<file path="src/rtl/rr_arb_pkg.sv">
// Shared types and helpers for the hold-capable round-robin arbiter.
// The two FSM states are IDLE (no owner) and GRANT (one requester owns the resource).
package rr_arb_pkg;

    typedef enum logic {
        IDLE  = 1'b0,
        GRANT = 1'b1
    } state_e;

    // Width of an index into v items, never below one bit.
    function automatic int clog2_min1(input int v);
        int r;
        r = 0;
        for (int i = 0; i < 31; i++) begin
            if ((1 << i) < v) r = i + 1;
        end
        return (r < 1) ? 1 : r;
    endfunction

    // Binary position of the (single) set bit; 0 when nothing is set.
    function automatic int onehot_to_index(input logic [31:0] v);
        int r;
        r = 0;
        for (int i = 0; i < 32; i++) begin
            if (v[i]) r = i;
        end
        return r;
    endfunction

endpackage

</file>
<file path="src/rtl/rr_priority_pick.sv">
// Combinational rotating priority encoder: returns the first set request bit
// found scanning ptr, ptr+1, ... N-1, 0, ... ptr-1.
module rr_priority_pick
    import rr_arb_pkg::*;
#(
    parameter  int N   = 4,
    localparam int IDW = clog2_min1(N)
) (
    input  logic [N-1:0]   req,
    input  logic [IDW-1:0] ptr,
    output logic           any,
    output logic [IDW-1:0] idx
);

    logic [N-1:0] rot;
    int           off;
    int           sum;

    // Rotating a doubled copy right by ptr puts requester ptr at bit 0, so a
    // plain lowest-bit search gives the offset from ptr.
    always_comb begin
        rot = N'({req, req} >> ptr);
        off = 0;
        for (int i = N - 1; i >= 0; i--) begin
            if (rot[i]) off = i;
        end
        sum = int'(ptr) + off;
        if (sum >= N) sum = sum - N;
        idx = IDW'(sum);
        any = |req;
    end

endmodule

</file>
<file path="src/rtl/rr_arbiter_hold.sv">
// Round-robin arbiter with registered one-hot grant; an owner may keep the
// grant for up to MAX_HOLD cycles while others wait, indefinitely when alone.
module rr_arbiter_hold
    import rr_arb_pkg::*;
#(
    parameter  int N        = 4,
    parameter  int MAX_HOLD = 16,
    localparam int IDW      = clog2_min1(N),
    localparam int HW       = $clog2(MAX_HOLD + 1)
) (
    input  logic           clk,
    input  logic           reset,
    input  logic [N-1:0]   request,
    output logic [N-1:0]   grant,
    output logic           grant_valid,
    output logic [IDW-1:0] grant_id,
    output logic [HW-1:0]  hold_cnt,
    output logic           state
);

    localparam logic [HW-1:0]  HOLD_LAST = HW'(MAX_HOLD - 1);
    localparam logic [IDW-1:0] ID_LAST   = IDW'(N - 1);

    state_e         state_q, state_d;
    logic [N-1:0]   grant_q, grant_d;
    logic           valid_q;
    logic [IDW-1:0] id_q, id_d;
    logic [HW-1:0]  hold_q, hold_d;
    logic [IDW-1:0] ptr_q, ptr_d;

    logic           owner_req;
    logic [N-1:0]   others;
    logic [N-1:0]   pick_req;
    logic           pick_any;
    logic [IDW-1:0] pick_idx;
    logic [N-1:0]   win_oh;
    logic [IDW-1:0] ptr_after;
    logic           take;

    assign owner_req = |(request & grant_q);
    assign others    = request & ~grant_q;
    // In GRANT, ptr_q already equals owner+1, which is where the search for
    // the next owner starts.
    assign pick_req  = (state_q == IDLE) ? request : others;

    rr_priority_pick #(.N(N)) u_pick (
        .req (pick_req),
        .ptr (ptr_q),
        .any (pick_any),
        .idx (pick_idx)
    );

    assign win_oh    = {{(N-1){1'b0}}, 1'b1} << pick_idx;
    assign ptr_after = (pick_idx == ID_LAST) ? '0 : pick_idx + IDW'(1);

    always_comb begin
        state_d = state_q;
        grant_d = grant_q;
        id_d    = id_q;
        hold_d  = hold_q;
        ptr_d   = ptr_q;
        take    = 1'b0;
        case (state_q)
            IDLE: begin
                if (pick_any) take = 1'b1;
            end
            GRANT: begin
                if (!owner_req) begin
                    if (pick_any) begin
                        take = 1'b1;
                    end else begin
                        state_d = IDLE;
                        grant_d = '0;
                        id_d    = '0;
                        hold_d  = '0;
                    end
                end else if (hold_q < HOLD_LAST) begin
                    hold_d = hold_q + HW'(1);
                end else if (pick_any) begin
                    take = 1'b1;
                end
            end
            default: state_d = IDLE;
        endcase
        if (take) begin
            state_d = GRANT;
            grant_d = win_oh;
            id_d    = pick_idx;
            hold_d  = '0;
            ptr_d   = ptr_after;
        end
    end

    always_ff @(posedge clk) begin
        if (reset) begin
            state_q <= IDLE;
            grant_q <= '0;
            valid_q <= 1'b0;
            id_q    <= '0;
            hold_q  <= '0;
            ptr_q   <= '0;
        end else begin
            state_q <= state_d;
            grant_q <= grant_d;
            valid_q <= |grant_d;
            id_q    <= id_d;
            hold_q  <= hold_d;
            ptr_q   <= ptr_d;
        end
    end

    assign grant       = grant_q;
    assign grant_valid = valid_q;
    assign grant_id    = id_q;
    assign hold_cnt    = hold_q;
    assign state       = state_q;

endmodule

</file>
<file path="config.mk">
export PLATFORM = asap7
export DESIGN_NAME = rr_arbiter_hold
export DESIGN_NICKNAME = d
export VERILOG_FILES = /design/src/rtl/rr_arb_pkg.sv /design/src/rtl/rr_priority_pick.sv /design/src/rtl/rr_arbiter_hold.sv
export SDC_FILE = /design/constraint.sdc
export NUM_CORES = 1
export LEC_CHECK = 0
export ABC_AREA = 1
export BUFFER_PORTS_ARGS = -buffer_cell BUFx2_ASAP7_75t_R
export CELL_PAD_IN_SITES_DETAIL_PLACEMENT = 1
export CELL_PAD_IN_SITES_GLOBAL_PLACEMENT = 1
export CORE_ASPECT_RATIO = 1.75
export CORE_MARGIN = 0.75
export CORE_UTILIZATION = 45
export CORNER = TC
export CTS_BUF_LIST = BUFx16f_ASAP7_75t_R
export CTS_CLUSTER_SIZE = 10
export DETAILED_ROUTE_END_ITERATION = 6
export PLACE_DENSITY = 0.92
export SETUP_SLACK_MARGIN = 10.0
export SLEW_MARGIN = 20
export SYNTH_ARGS = -nofsm -noshare
export SYNTH_HDL_FRONTEND = slang
export SYNTH_SLANG_ARGS = --single-unit
</file>
<file path="constraint.sdc">
# times in ps, capacitances in fF
create_clock -name clk -period 420 [get_ports clk]
set_clock_uncertainty 15 [all_clocks]
set_input_delay 42 -clock clk [delete_from_list [all_inputs] [get_ports clk]]
set_output_delay 42 -clock clk [all_outputs]
set_load 1 [all_outputs]
</file>
<file path="asap7_excerpts/config.mk">
# Excerpt of asap7/config.mk
# The design's config.mk overrides what is set with ?=.
export DONT_USE_CELLS          = *x1p*_ASAP7* *xp*_ASAP7*
export DONT_USE_CELLS          += SDF* ICG*
export MIN_ROUTING_LAYER       ?= M2
export MIN_CLK_ROUTING_LAYER   ?= M4
export MAX_ROUTING_LAYER       ?= M7
</file>
<file path="asap7_excerpts/tech.lef">
# Excerpt of asap7/lef/asap7_tech_1x_201209.lef
LAYER M2
  TYPE ROUTING ;
  DIRECTION HORIZONTAL ;
  WIDTH 0.018 ;
  PITCH 0.045 0.036 ;
END M2
LAYER M3
  TYPE ROUTING ;
  DIRECTION VERTICAL ;
  PITCH 0.036 ;
  WIDTH 0.018 ;
END M3
LAYER M4
  TYPE ROUTING ;
  DIRECTION HORIZONTAL ;
  PITCH 0.048 ;
  WIDTH 0.024 ;
END M4
LAYER M5
  TYPE ROUTING ;
  DIRECTION VERTICAL ;
  PITCH 0.048 ;
  WIDTH 0.024 ;
END M5
LAYER M6
  TYPE ROUTING ;
  DIRECTION HORIZONTAL ;
  PITCH 0.064 ;
  WIDTH 0.032 ;
END M6
LAYER M7
  TYPE ROUTING ;
  DIRECTION VERTICAL ;
  PITCH 0.064 ;
  WIDTH 0.032 ;
  TYPE ROUTING ;
  DIRECTION VERTICAL ;
END M7
# Excerpt of asap7/lef/asap7sc7p5t_28_R_1x_220121a.lef
SITE asap7sc7p5t
  CLASS CORE ;
  SIZE 0.054 BY 0.270 ;
END asap7sc7p5t
</file>
<file path="asap7_excerpts/setRC.tcl">
# Excerpt of asap7/setRC.tcl
# Resistance in kohm and capacitance in fF, per um of wire. Final timing uses extracted values instead.
set_layer_rc -layer M2 -resistance 4.62311E-02 -capacitance 1.84542E-01
set_layer_rc -layer M3 -resistance 3.63251E-02 -capacitance 1.53955E-01
set_layer_rc -layer M4 -resistance 2.03083E-02 -capacitance 1.89434E-01
set_layer_rc -layer M5 -resistance 1.93005E-02 -capacitance 1.71593E-01
set_layer_rc -layer M6 -resistance 1.18619E-02 -capacitance 1.76146E-01
set_layer_rc -layer M7 -resistance 1.25311E-02 -capacitance 1.47030E-01
set_wire_rc -signal -resistance 3.23151E-02 -capacitance 1.73323E-01
set_wire_rc -clock -resistance 5.13971E-02 -capacitance 1.44549E-01
</file>
<file path="asap7_excerpts/cells.lib">
/* An excerpt, not the whole library; the values are those that the flow read. Cells: for some kinds
   of gate, the type with the most total area after synthesis (run 1). It also covers part of the
   worst setup path after layout (run 1). Delay tables are given for some arcs of that path. The
   other tables are samples, cut to their first index points. All files have the units and
   conditions of the first. Other cells, attributes and tables are omitted. */
/* asap7/lib/NLDM/asap7sc7p5t_AO_RVT_TT_nldm_211120.lib.gz */
library (asap7sc7p5t_AO_RVT_TT_nldm_211120) {
  delay_model : table_lookup;
  capacitive_load_unit (1,ff);
  leakage_power_unit : "1pW";
  time_unit : "1ps";
  voltage_unit : "1V";
  nom_temperature : 25;
  nom_voltage : 0.7;
  operating_conditions (PVT_0P7V_25C) {
    process : 1;
    temperature : 25;
    voltage : 0.7;
  }
  cell (AOI21x1_ASAP7_75t_R) {
    area : 0.11664;
    leakage_power () {
      value : 126.959;
    }
    pin (Y) {
      direction : output;
      function : "(!A1 * !B) + (!A2 * !B)";
      max_capacitance : 23.04;
    }
    pin (A1) {
      direction : input;
      capacitance : 1.11252;
    }
    pin (A2) {
      direction : input;
      capacitance : 0.963289;
    }
    pin (B) {
      direction : input;
      capacitance : 1.13437;
    }
  }
}
/* asap7/lib/NLDM/asap7sc7p5t_OA_RVT_TT_nldm_211120.lib.gz */
library (asap7sc7p5t_OA_RVT_TT_nldm_211120) {
  lu_table_template (delay_template_7x7_x1) {
    variable_1 : input_net_transition;
    variable_2 : total_output_net_capacitance;
  }
  cell (OAI21x1_ASAP7_75t_R) {
    area : 0.11664;
    leakage_power () {
      value : 140.085;
    }
    pin (Y) {
      direction : output;
      function : "(!A1 * !A2) + (!B)";
      max_capacitance : 46.08;
      timing () {
        related_pin : "A2";
        timing_sense : negative_unate;
        timing_type : combinational;
        cell_rise (delay_template_7x7_x1) {
          index_1 ("5, 10, 20, 40, 80, 160, 320");
          index_2 ("0.72, 1.44, 2.88, 5.76, 11.52, 23.04, 46.08");
          values ( \
            "10.3322, 13.1683, 18.7966, 29.9517, 52.2451, 96.7766, 185.788", \
            "11.6909, 14.5349, 20.1832, 31.3675, 53.6559, 98.1501, 187.188", \
            "14.1583, 17.2087, 22.8561, 34.0502, 56.3046, 100.952, 189.98", \
            "17.7709, 21.4119, 27.9083, 39.3948, 61.8334, 106.403, 195.057", \
            "22.9054, 27.3503, 35.5232, 49.1045, 72.5953, 117.166, 206.036", \
            "29.9966, 36.0839, 46.4939, 63.1631, 91.4179, 138.746, 228.205", \
            "40.5997, 48.6266, 61.9226, 83.4973, 119.041, 175.968, 270.975" \
          );
        }
      }
    }
    pin (A1) {
      direction : input;
      capacitance : 1.1124;
    }
    pin (A2) {
      direction : input;
      capacitance : 0.952497;
    }
    pin (B) {
      direction : input;
      capacitance : 1.25069;
    }
  }
}
/* asap7/lib/NLDM/asap7sc7p5t_SEQ_RVT_TT_nldm_220123.lib */
library (asap7sc7p5t_SEQ_RVT_TT_nldm_220123) {
  power_lut_template (passive_power_template_7x1) {
    variable_1 : input_transition_time;
  }
  cell (DFFHQNx1_ASAP7_75t_R) {
    area : 0.2916;
    leakage_power () {
      value : 229.737;
    }
    pin (QN) {
      direction : output;
      function : "IQN";
      max_capacitance : 46.08;
    }
    pin (CLK) {
      direction : input;
      capacitance : 0.474736;
      internal_power () {
        when : "(!D * !QN)";
        fall_power (passive_power_template_7x1) {
          index_1 ("5, 10, 20");
          values ( \
            "0.573837, 0.570405, 0.564506" \
          );
        }
      }
    }
    pin (D) {
      direction : input;
      capacitance : 0.558822;
    }
    ff (IQN,IQNN) {
      clocked_on : "CLK";
      next_state : "!D";
    }
  }
}
/* asap7/lib/NLDM/asap7sc7p5t_SIMPLE_RVT_TT_nldm_211120.lib.gz */
library (asap7sc7p5t_SIMPLE_RVT_TT_nldm_211120) {
  lu_table_template (delay_template_7x7_x1) {
    variable_1 : input_net_transition;
    variable_2 : total_output_net_capacitance;
  }
  cell (AND2x2_ASAP7_75t_R) {
    area : 0.08748;
    leakage_power () {
      value : 149.786;
    }
    pin (Y) {
      direction : output;
      function : "(A * B)";
      max_capacitance : 92.16;
    }
    pin (A) {
      direction : input;
      capacitance : 0.483326;
    }
    pin (B) {
      direction : input;
      capacitance : 0.526322;
    }
  }
  cell (NAND2x1_ASAP7_75t_R) {
    area : 0.08748;
    leakage_power () {
      value : 91.2355;
    }
    pin (Y) {
      direction : output;
      function : "(!A) + (!B)";
      max_capacitance : 46.08;
      timing () {
        related_pin : "B";
        timing_sense : negative_unate;
        timing_type : combinational;
        cell_rise (delay_template_7x7_x1) {
          index_1 ("5, 10, 20, 40, 80, 160, 320");
          index_2 ("0.72, 1.44, 2.88, 5.76, 11.52, 23.04, 46.08");
          values ( \
            "8.419, 11.4826, 17.3441, 28.825, 51.5979, 97.0323, 187.847", \
            "10.162, 13.1686, 19.0423, 30.5922, 53.3917, 98.8044, 189.635", \
            "13.3084, 16.7799, 22.6515, 34.1504, 57.0868, 102.469, 193.251", \
            "17.7759, 22.5123, 29.8862, 41.8162, 64.6018, 110.272, 200.694", \
            "24.1527, 30.6965, 40.686, 55.8825, 79.3889, 124.63, 215.237", \
            "33.4962, 42.2914, 56.0224, 77.1194, 108.249, 155.287, 246.146", \
            "47.5216, 58.9688, 78.0247, 106.629, 149.89, 212.137, 307.112" \
          );
        }
      }
    }
    pin (A) {
      direction : input;
      capacitance : 0.990183;
    }
    pin (B) {
      direction : input;
      capacitance : 0.990331;
    }
  }
}
</file>
Cells and area after synthesis (run 1), for the excerpt's cell types
{"cell_type": "DFFHQNx1", "n": 15, "area_um2": 4.374}
{"cell_type": "OAI21x1", "n": 16, "area_um2": 1.866}
{"cell_type": "AOI21x1", "n": 11, "area_um2": 1.283}
{"cell_type": "NAND2x1", "n": 14, "area_um2": 1.225}
{"cell_type": "AND2x2", "n": 9, "area_um2": 0.787}
{"cell_type": "other types (24)", "n": 71, "area_um2": 7.509}
{"cell_type": "all cells", "n": 136, "area_um2": 17.044}

Worst setup path after layout (run 1), arc by arc
With extracted wires. A load is pins plus wire; the timer also models wire resistance, so a delay can differ from the table's value at that load.
{"block": "layout_path_start", "kind": "register -> register", "launch_clock_arrival_ps": 35.4}
{"cell_type": "DFFHQNx1", "arc": "CLK to QN", "edge_in_out": "rise to rise", "wire_delay_in_ps": 0.0, "in_slew_ps": 8.9, "output_load_fF": 7.46, "arc_delay_ps": 80.9}
{"cell_type": "OAI21x1", "arc": "A2 to Y", "edge_in_out": "rise to fall", "wire_delay_in_ps": 0.8, "in_slew_ps": 77.8, "output_load_fF": 3.11, "arc_delay_ps": 28.4}
{"cell_type": "NAND2x1", "arc": "B to Y", "edge_in_out": "fall to rise", "wire_delay_in_ps": 0.4, "in_slew_ps": 34.5, "output_load_fF": 2.38, "arc_delay_ps": 25.4}
{"cell_type": "AOI21x1", "arc": "A1 to Y", "edge_in_out": "rise to fall", "wire_delay_in_ps": 0.1, "in_slew_ps": 30.1, "output_load_fF": 3.39, "arc_delay_ps": 23.6}
{"cell_type": "NOR2x2", "arc": "B to Y", "edge_in_out": "fall to rise", "wire_delay_in_ps": 0.3, "in_slew_ps": 43.3, "output_load_fF": 4.45, "arc_delay_ps": 24.9}
{"cell_type": "NOR2x2", "arc": "A to Y", "edge_in_out": "rise to fall", "wire_delay_in_ps": 0.5, "in_slew_ps": 32.5, "output_load_fF": 2.59, "arc_delay_ps": 19.1}
{"cell_type": "NAND3x1", "arc": "B to Y", "edge_in_out": "fall to rise", "wire_delay_in_ps": 0.1, "in_slew_ps": 19.2, "output_load_fF": 1.23, "arc_delay_ps": 19.4}
{"cell_type": "NAND2x1", "arc": "B to Y", "edge_in_out": "rise to fall", "wire_delay_in_ps": 0.1, "in_slew_ps": 40.3, "output_load_fF": 2.89, "arc_delay_ps": 23.1}
{"cell_type": "XOR2x1", "arc": "A to Y", "edge_in_out": "fall to fall", "wire_delay_in_ps": 0.3, "in_slew_ps": 28.2, "output_load_fF": 1.82, "arc_delay_ps": 31.4}
{"cell_type": "OAI21x1", "arc": "A2 to Y", "edge_in_out": "fall to rise", "wire_delay_in_ps": 0.2, "in_slew_ps": 23.4, "output_load_fF": 2.04, "arc_delay_ps": 20.3}
{"cell_type": "NOR2x1", "arc": "A to Y", "edge_in_out": "rise to fall", "wire_delay_in_ps": 0.2, "in_slew_ps": 26.7, "output_load_fF": 1.06, "arc_delay_ps": 16.6}
{"cell_type": "AOI21x1", "arc": "A2 to Y", "edge_in_out": "fall to rise", "wire_delay_in_ps": 0.1, "in_slew_ps": 16.3, "output_load_fF": 0.65, "arc_delay_ps": 12.9}
{"block": "layout_capture", "t_arrival_ps": 364.5, "t_required_ps": 427.1, "path_slack_ps": 62.6}

==> flow_summary.ini, run 1 <==
[status]
status = completed

[logic_synthesis]
yosys.area.top_type = DFFHQNx1
mappedNetlistArea_sq_um = 17.0
async_flop_share_pct = 0
yosys_most_used_dff = DFFHQNx1
synth.most_common_cell = INVx1
netlist.area_leader.share_pct = 25.7
synth-seq-cells = 15
ys_types = 29
yosys_warnings = 1
seq_area_frac_synth_pct = 25.7
syn_area_per_cell_sq_um = 0.125
syn_nets = 142
ys_top_cells_by_count = INVx1, OAI21x1, DFFHQNx1, NAND2x1, AOI21x1
synthCells = 136
synth_area_leaders = DFFHQNx1, OAI21x1, AOI21x1

[worst_setup_path]
end_kind = flip-flop
worstPathMaxFanout = 8
worst_r2r_startpoint = state
required_ps = 427
startpoint_type = flip-flop
crit_start = state
ff2ff_setup_slack_ps = 63
arrival_ps = 364
critPathKind = flip-flop to flip-flop
reg2reg_depth = 11
rr_endpoint = grant_valid

[detailed_routing]
post_drt_wl_per_cell_um = 1.78
viasPerCell = 5.43
drc_errors = 0
dr.pass1.iters = 2
initialDrtViolationCount = 15
routed_wl_um = 380
ant_nets = 0
via_count = 1161

[clocking]
cts_resized = 0
postCtsHoldBufs = 0
cts_buffer_depth = 2
cts_buffers = 3
cts_tree = done
postCtsSetupBuffers = 0
h-tree-depth = 1
cts_sinks = 15
clk_latency_ps = 35
path_clk_slew_ps = 9
clock-root-buffer = BUFx16f

[timing]
rsz0062_at_grt = false
min_period_ps = 357
hold_viol = 0
finalSetupViolations = 0
period_share_pct = 85.1
relSlewSlack_pct = 66.3
worst_slew_pin_slew_ps = 108
finalSetupTns_ps = 0
maxSlewViolCount = 0
max_freq_mhz = 2800

[placement]
dpl_cell_area_sq_um = 19.4
port_buffers = 18
gp_congestion = 0.532
dp_hpwl_um = 317

[floorplan]
die_h_um = 9.64
die_area_sq_um = 59.3
start_util_pct = 46.9
fp.dieW_um = 6.15
ios = 19
core_area_sq_um = 36.4
rows = 29

[pwr]
intPower_mw = 0.196
combinationalPowerShare_pct = 60.3
leakage_nw = 17.0
pwr-share-seq_pct = 20.9
switching_share_pct = 45.6
ir_drop_uv = 5960
powerDensity_nw_per_um2 = 17700
clockPowerShare_pct = 18.7
power.net_switching_mw = 0.165

[cells_and_area]
layout.nets = 163
design_area_sq_um = 20.4
fillers = 276
antennaDiodeCount = 0
drive_gt1_share_pct = 35.3
fin_util_pct = 56.1
area_delta_synth_final_pct = 19.8

[global_routing]
grt_util_all_layers_pct = 9.01
overflow = 0
grt_max_degree = 10
grt_pass1_wl_um = 615
grt_pass1_vias = 1296

[hold_path]
holdCritPathClass = primary input to flip-flop
holdPathEnd = ptr_q[1]
worstHoldStart = reset
min_path_cells = 2

[job]
drv_cap = 0
## registers in the layout (all words and copies together) (netlist names)
name,flops
grant,4
grant_id,2
grant_valid,1
hold_cnt,5
ptr_q,2
state,1
## placed cells by master, fill, tap and decap left out, drive strengths merged
master and count:
OA21 1, AO21 6, AOI21 11, NAND2 16
OA211 2, AND2 10, DFFHQN 15, NOR2 10
NAND3 4, AOI22 3, OAI22 2, OR2 1
INV 26, OR3 2, AND3 5, BUF 22
AND4 1, CKINVDC 1, OAI21 16, XOR2 2
## final cells by class
cell class,instances,area (sq um),area share (%)
clock buffer,3,0.962,4.71
multi-input combinational,92,10.3,50.3
tap,58,1.69,8.29
clock inverter,1,0.0437,0.214
inverter,26,1.68,8.21
timing repair buffer,19,1.40,6.86
sequential,15,4.37,21.4
## power groups by stage
stage                     logic, mW  clock network (mW)  registers, mW
final                         0.218              0.0677         0.0757
after global routing          0.229              0.0697         0.0764
after CTS                     0.219              0.0682         0.0757
after detailed placement      0.217                   0         0.0765
after global placement        0.213                   0         0.0763
after floorplan               0.201                   0         0.0725
## worst max-delay path: stages (launching register included)
cell      delay [ps]
DFFHQNx1          81
OAI21x1           28
NAND2x1           25
AOI21x1           24
NOR2x2            25
NOR2x2            19
NAND3x1           19
NAND2x1           23
XOR2x1            31
OAI21x1           20
NOR2x1            17
AOI21x1           13
## per-stage QoR
stage / instances / setup slack [ps] / power, mW / hold slack (ps)
6_report: 214 / 62.6 / 0.361 / 5.35
5_1_grt: 214 / 45.9 / 0.375 / 5.14
4_1_cts: 214 / 63.0 / 0.363 / 4.68
3_5_place_dp: 210 / 59.4 / 0.293 / 43.6
3_3_place_gp: 210 / 67.6 / 0.289 / 42.8
2_1_floorplan: 136 / 105 / 0.274 / 21.7
## cell families (layout without fill, tap and decap cells)
kind of cell | count (synthesis) | after routing | share of synthesized area, %
xor gates and xnor gates | 2 | 2 | 2.05
and+or+nand+nor | 49 | 49 | 30.3
AOI/OAI and AO/OA | 41 | 41 | 27.9
DFF | 15 | 15 | 25.7
buffers and inverters | 29 | 49 | 14.1
## worst max-delay path by stage
stage,end,slack (ps)
final,grant_valid,63
after CTS,grant_valid,63
after global routing,grant_valid,46
after global placement,grant_valid,68
after floorplan,grant_valid,105
after detailed placement,grant_valid,59
## metal layers
layer	vias up	part of all wire [%]	wire [um]	track usage, %
M4	11	2.9	11	1.06
M6	0	0	0	0
M7	-	0	0	0
M1	477	-	-	-
M2	643	26	100	12.6
M5	0	4.5	17	4.40
M3	30	66	251	24.1
Power figures use the tool's default switching activity.
==> run 2, diff against run 1 <==
Settings changed: CAP_MARGIN from default to 40, CORE_UTILIZATION 45 to 40, PLACE_DENSITY 0.92 to 0.87.
Clock period 420 ps to 300 ps, I/O delays scaled along.
==> run 2 against run 1 <==
  * Core utilization grew 1.3 points
  * Clock power grew 43%
  * Via count grew 13%
  * First-iteration DRC count shrank 20%
  * The run now ends with setup timing unresolved
==> flow_summary.ini, run 2 (synthesis gave the netlist of run 1 again) <==
[detailed_routing]
viasPerCell = 5.26
via_count = 1309
post_drt_wl_per_cell_um = 1.61
routed_wl_um = 400
initialDrtViolationCount = 12
dr.pass1.iters = 2
ant_nets = 0
drc_errors = 0

[cells_and_area]
final_cell_mix = BUFx3, BUFx2, OAI21x1, DFFHQNx1
area_delta_synth_final_pct = 38.5
layout.nets = 194
drive_gt1_share_pct = 48.7
largest_reg_flops = 5
final_common_cell = BUFx3
antennaDiodeCount = 0

[timing]
finalSetupViolations = 10
relSlewSlack_pct = 80.4
finalSetupTns_ps = -225
max_freq_mhz = 2990
maxSlewViolCount = 0
worst_slew_pin_slew_ps = 62.8
hold_viol = 0
rsz0062_at_grt = true
period_share_pct = 111
worst_slack_ps = -34.2
min_period_ps = 334

[clocking]
cts_tree = done
cts_buffer_depth = 2
clock-root-buffer = BUFx16f
cts_buffers = 3
path_clk_slew_ps = 9
clk_latency_ps = 36
h-tree-depth = 1
cts_sinks = 15

[global_routing]
overflow = 0
grt_util_all_layers_pct = 8.19
grt_pass1_wl_um = 655
grt_pass1_vias = 1373
grt_max_degree = 10

[worst_setup_path]
critPathKind = flip-flop to flip-flop
crit_family = compound AO/OA/AOI/OAI gates
critPathSlowestCell = DFFHQNx1
critPathMaxStageDelay_ps = 52
worstPathMaxFanout = 7
crit_buf_inv = 2
crit_chain = BUFx6f > OAI21x1 > NAND2x1 > AOI21x1 > NOR2x2 > BUFx3 > AOI21x1 > OAI21x1 > AO21x2 > OAI21x1 > NOR2x1 > AOI21x1
end_kind = flip-flop
arrival_ps = 342
startpoint_type = flip-flop
required_ps = 307

[status]
status = finished with violations
violations = setup timing

[placement]
gp_congestion = 0.500
port_buffers = 18
dp_hpwl_um = 336
dp_worst_setup_slack_ps = -32.6

[hold_path]
holdCritPathClass = primary input to flip-flop

[pwr]
powerDensity_nw_per_um2 = 24800
finalPower_mw = 0.584
leakage_nw = 22.1
ir_drop_uv = 9170

[floorplan]
fp.dieW_um = 6.43
core_area_sq_um = 41.1
rows = 31
ios = 19
die_area_sq_um = 65.2
start_util_pct = 41.4
die_h_um = 10.1

[job]
drv_cap = 0
[run 2: cell types whose count changed in the layout (fill, tap and decap cells not counted), sizes merged]
cell  previous run  this run
BUF             22        53
[run 2: area by class of cell]
type	instances	area (sq um)
tap	62	1.81
multi-input combinational	92	10.5
clock buffer	3	0.962
fill	309	17.5
clock inverter	1	0.0583
inverter	26	1.74
timing repair buffer	50	4.21
sequential	15	4.37
[run 2: metrics by stage]
| step | utilization [%] | cells | hold WS [ps] | cell area [sq um] |
|---|---|---|---|---|
| finish | 57.4 | 249 | 12.6 | 23.6 |
| global route | 57.4 | 249 | 11.9 | 23.6 |
| CTS | 57.1 | 249 | 9.44 | 23.5 |
| detailed placement | 54.0 | 243 | 32.4 | 22.2 |
| global placement | 54.0 | 243 | 30.9 | 22.2 |
| floorplan | - | 136 | 9.71 | 17.1 |
[run 2: path summary, 6_finish.rpt]
path,startpoint,slack [ps],cells after the start,end
setup / recovery,state,-34,12,grant_valid
hold reg to reg,hold_cnt[4],56,2,hold_cnt[4]
hold / removal,reset,13,3,grant_valid
setup reg to reg,state,-34,12,grant_valid
[run 2: worst min-delay path, delay by kind of cell]
kind                   cells  cell delay [ps]
AO/OA/AOI/OAI              1                9
buffers and inverters      2               36
[run 2: repair_timing]
item,in CTS,in global routing
setup endpoints to repair,11,11
hold endpoints to repair,2,0
setup buffers,1,0
gates cloned,0,0
pin swaps,11,6
hold buffers,1,0
gates resized for setup,2,1
[run 2: layer usage]
layer  share of wire [%]  GRT usage (%)  vias up  wire length (um)
M3                    63           21.1       36               251
M6                     0              0        0                 0
M4                   3.3           1.04       10                13
M5                   3.8           3.51        0                15
M7                     0              0        -                 0
M1                     -              -      536                 -
M2                    30           13.1      727               120
[run 2: power breakdown]
group | internal [mW] | total (mW) | leakage, nW | switching [mW]
Sequential | 0.0896 | 0.102 | 3.35 | 0.0123
Combinational | 0.174 | 0.386 | 17.1 | 0.212
Clock | 0.0699 | 0.0965 | 1.59 | 0.0265
==> run 3, diff against run 2 <==
Settings changed: MAX_ROUTING_LAYER from default to M5.
==> run 3 against run 2 <==
  * The flow still finishes with violations (setup timing)
  * Final area grew 1.5%
  * Combinational power grew 3%
  * Sequential power is essentially flat
  * Non-clock buffer count grew 2
  * Via count grew 4.0%
  * Fmax shrank 1.7%
  * Core utilization grew 0.89 points
  * Setup slack lost 5.9 ps
  * Global-route usage grew 4.6 points
  * Critical endpoint unchanged
==> flow_summary.ini, run 3 (synthesis gave the netlist of run 1 again) <==
[placement]
port_buffers = 18
dp_hpwl_um = 337
gp_congestion = 0.540

[pwr]
powerDensity_nw_per_um2 = 25000
leakage_nw = 23.0
ir_drop_uv = 8460

[global_routing]
grt_max_degree = 10
grt_pass1_wl_um = 772
overflow = 0
grt_pass1_vias = 1442
grt_util_all_layers_pct = 12.8

[floorplan]
die_area_sq_um = 65.2
die_h_um = 10.1
fp.dieW_um = 6.43
ios = 19
core_area_sq_um = 41.1
start_util_pct = 41.4
rows = 31

[timing]
hold_viol = 0
finalSetupTns_ps = -268
maxSlewViolCount = 0
period_share_pct = 113
worst_slack_ps = -40.1
holdWs_ps = 9.52
rsz0062_at_grt = true
worst_slew_pin_slew_ps = 63.6
min_period_ps = 340
relSlewSlack_pct = 80.1
max_freq_mhz = 2940
finalSetupViolations = 11

[cells_and_area]
drive_gt1_share_pct = 49.2
antennaDiodeCount = 0
area_delta_synth_final_pct = 40.6
layout.nets = 196
final_cell_mix = BUFx3, BUFx2, OAI21x1, DFFHQNx1
regArea_sq_um = 4.37
final_common_cell = BUFx3
fillers = 322
multi_input_area_sq_um = 10.5
largest_reg_flops = 5

[detailed_routing]
dr.pass1.iters = 2
routed_wl_um = 474
ant_nets = 0
post_drt_wl_per_cell_um = 1.89
drc_errors = 0
viasPerCell = 5.42
via_count = 1361
initialDrtViolationCount = 22

[hold_path]
holdCritPathClass = primary input to flip-flop

[worst_setup_path]
critPathSlowestCell = DFFHQNx1
ff2ff_setup_slack_ps = -40
required_ps = 308
startpoint_type = flip-flop
critPathKind = flip-flop to flip-flop
arrival_ps = 348
crit_chain = BUFx6f > OAI21x1 > NAND2x1 > AOI21x1 > NOR2x2 > BUFx3 > AOI21x1 > OAI21x1 > AO21x2 > OAI21x1 > NOR2x1 > AOI21x1
critPathMaxStageDelay_ps = 52
end_kind = flip-flop
worstPathMaxFanout = 8

[job]
drv_cap = 0

[clocking]
cts_sinks = 15
h-tree-depth = 1
clock-root-buffer = BUFx16f
cts_tree = done
clk_latency_ps = 36
cts_buffers = 3
cts_buffer_depth = 2
path_clk_slew_ps = 10

[status]
status = finished with violations
violations = setup timing
-- run 3: final cells by class --
cell class                 count  area share [%]
tap                           62            7.54
multi-input combinational     92            43.9
timing repair buffer          52            18.8
clock buffer                   3            4.01
sequential                    15            18.2
clock inverter                 1           0.243
inverter                      26            7.30
-- run 3: worst paths after layout --
| kind | start | endpoint | cells after the start |
|---|---|---|---|
| min reg2reg | hold_cnt[4] | hold_cnt[4] | 2 |
| max | state | grant_valid | 12 |
| max reg2reg | state | grant_valid | 12 |
| min | reset | grant_valid | 3 |
-- run 3: repair_timing --
item,in CTS,in global routing
endpoints found under the setup margin,11,14
resized for setup,2,4
setup buffers,2,1
hold endpoints to repair,2,0
pin swaps,2,9
hold buffers,1,0
-- run 3: stage by stage --
stage	power [mW]	utilization (%)	cell area (sq um)	instances	setup WS, ps
floorplan	0.385	-	17.1	136	-13.4
global placement	0.471	54.0	22.2	243	-23.5
detailed placement	0.479	54.0	22.2	243	-32.5
CTS	0.589	57.3	23.6	250	-37.0
global route	0.619	58.3	24.0	251	-51.4
finish	0.598	58.3	24.0	251	-40.1
-- run 3: power breakdown --
part	total [mW]	internal [mW]	switching, mW
Clock	0.0973	0.0700	0.0273
Sequential	0.103	0.0896	0.0132
Combinational	0.398	0.178	0.220
-- run 3: metal layers --
metal | share of wire [%] | wire length [um] | global-route usage, %
M6 | 0 | 0 | -
M5 | 3.4 | 16 | 2.85
M2 | 31 | 145 | 16.7
M7 | 0 | 0 | -
M3 | 61 | 290 | 25.1
M4 | 4.4 | 21 | 1.82
-- run 3: worst max-delay path, delay by kind of cell, from the launching register on --
| kind | cells | cell delay, ps |
|---|---|---|
| AOI/OAI and AO/OA | 7 | 145 |
| buffers and inverters | 2 | 50 |
| DFF | 1 | 52 |
| and+or+nand+nor | 3 | 62 |
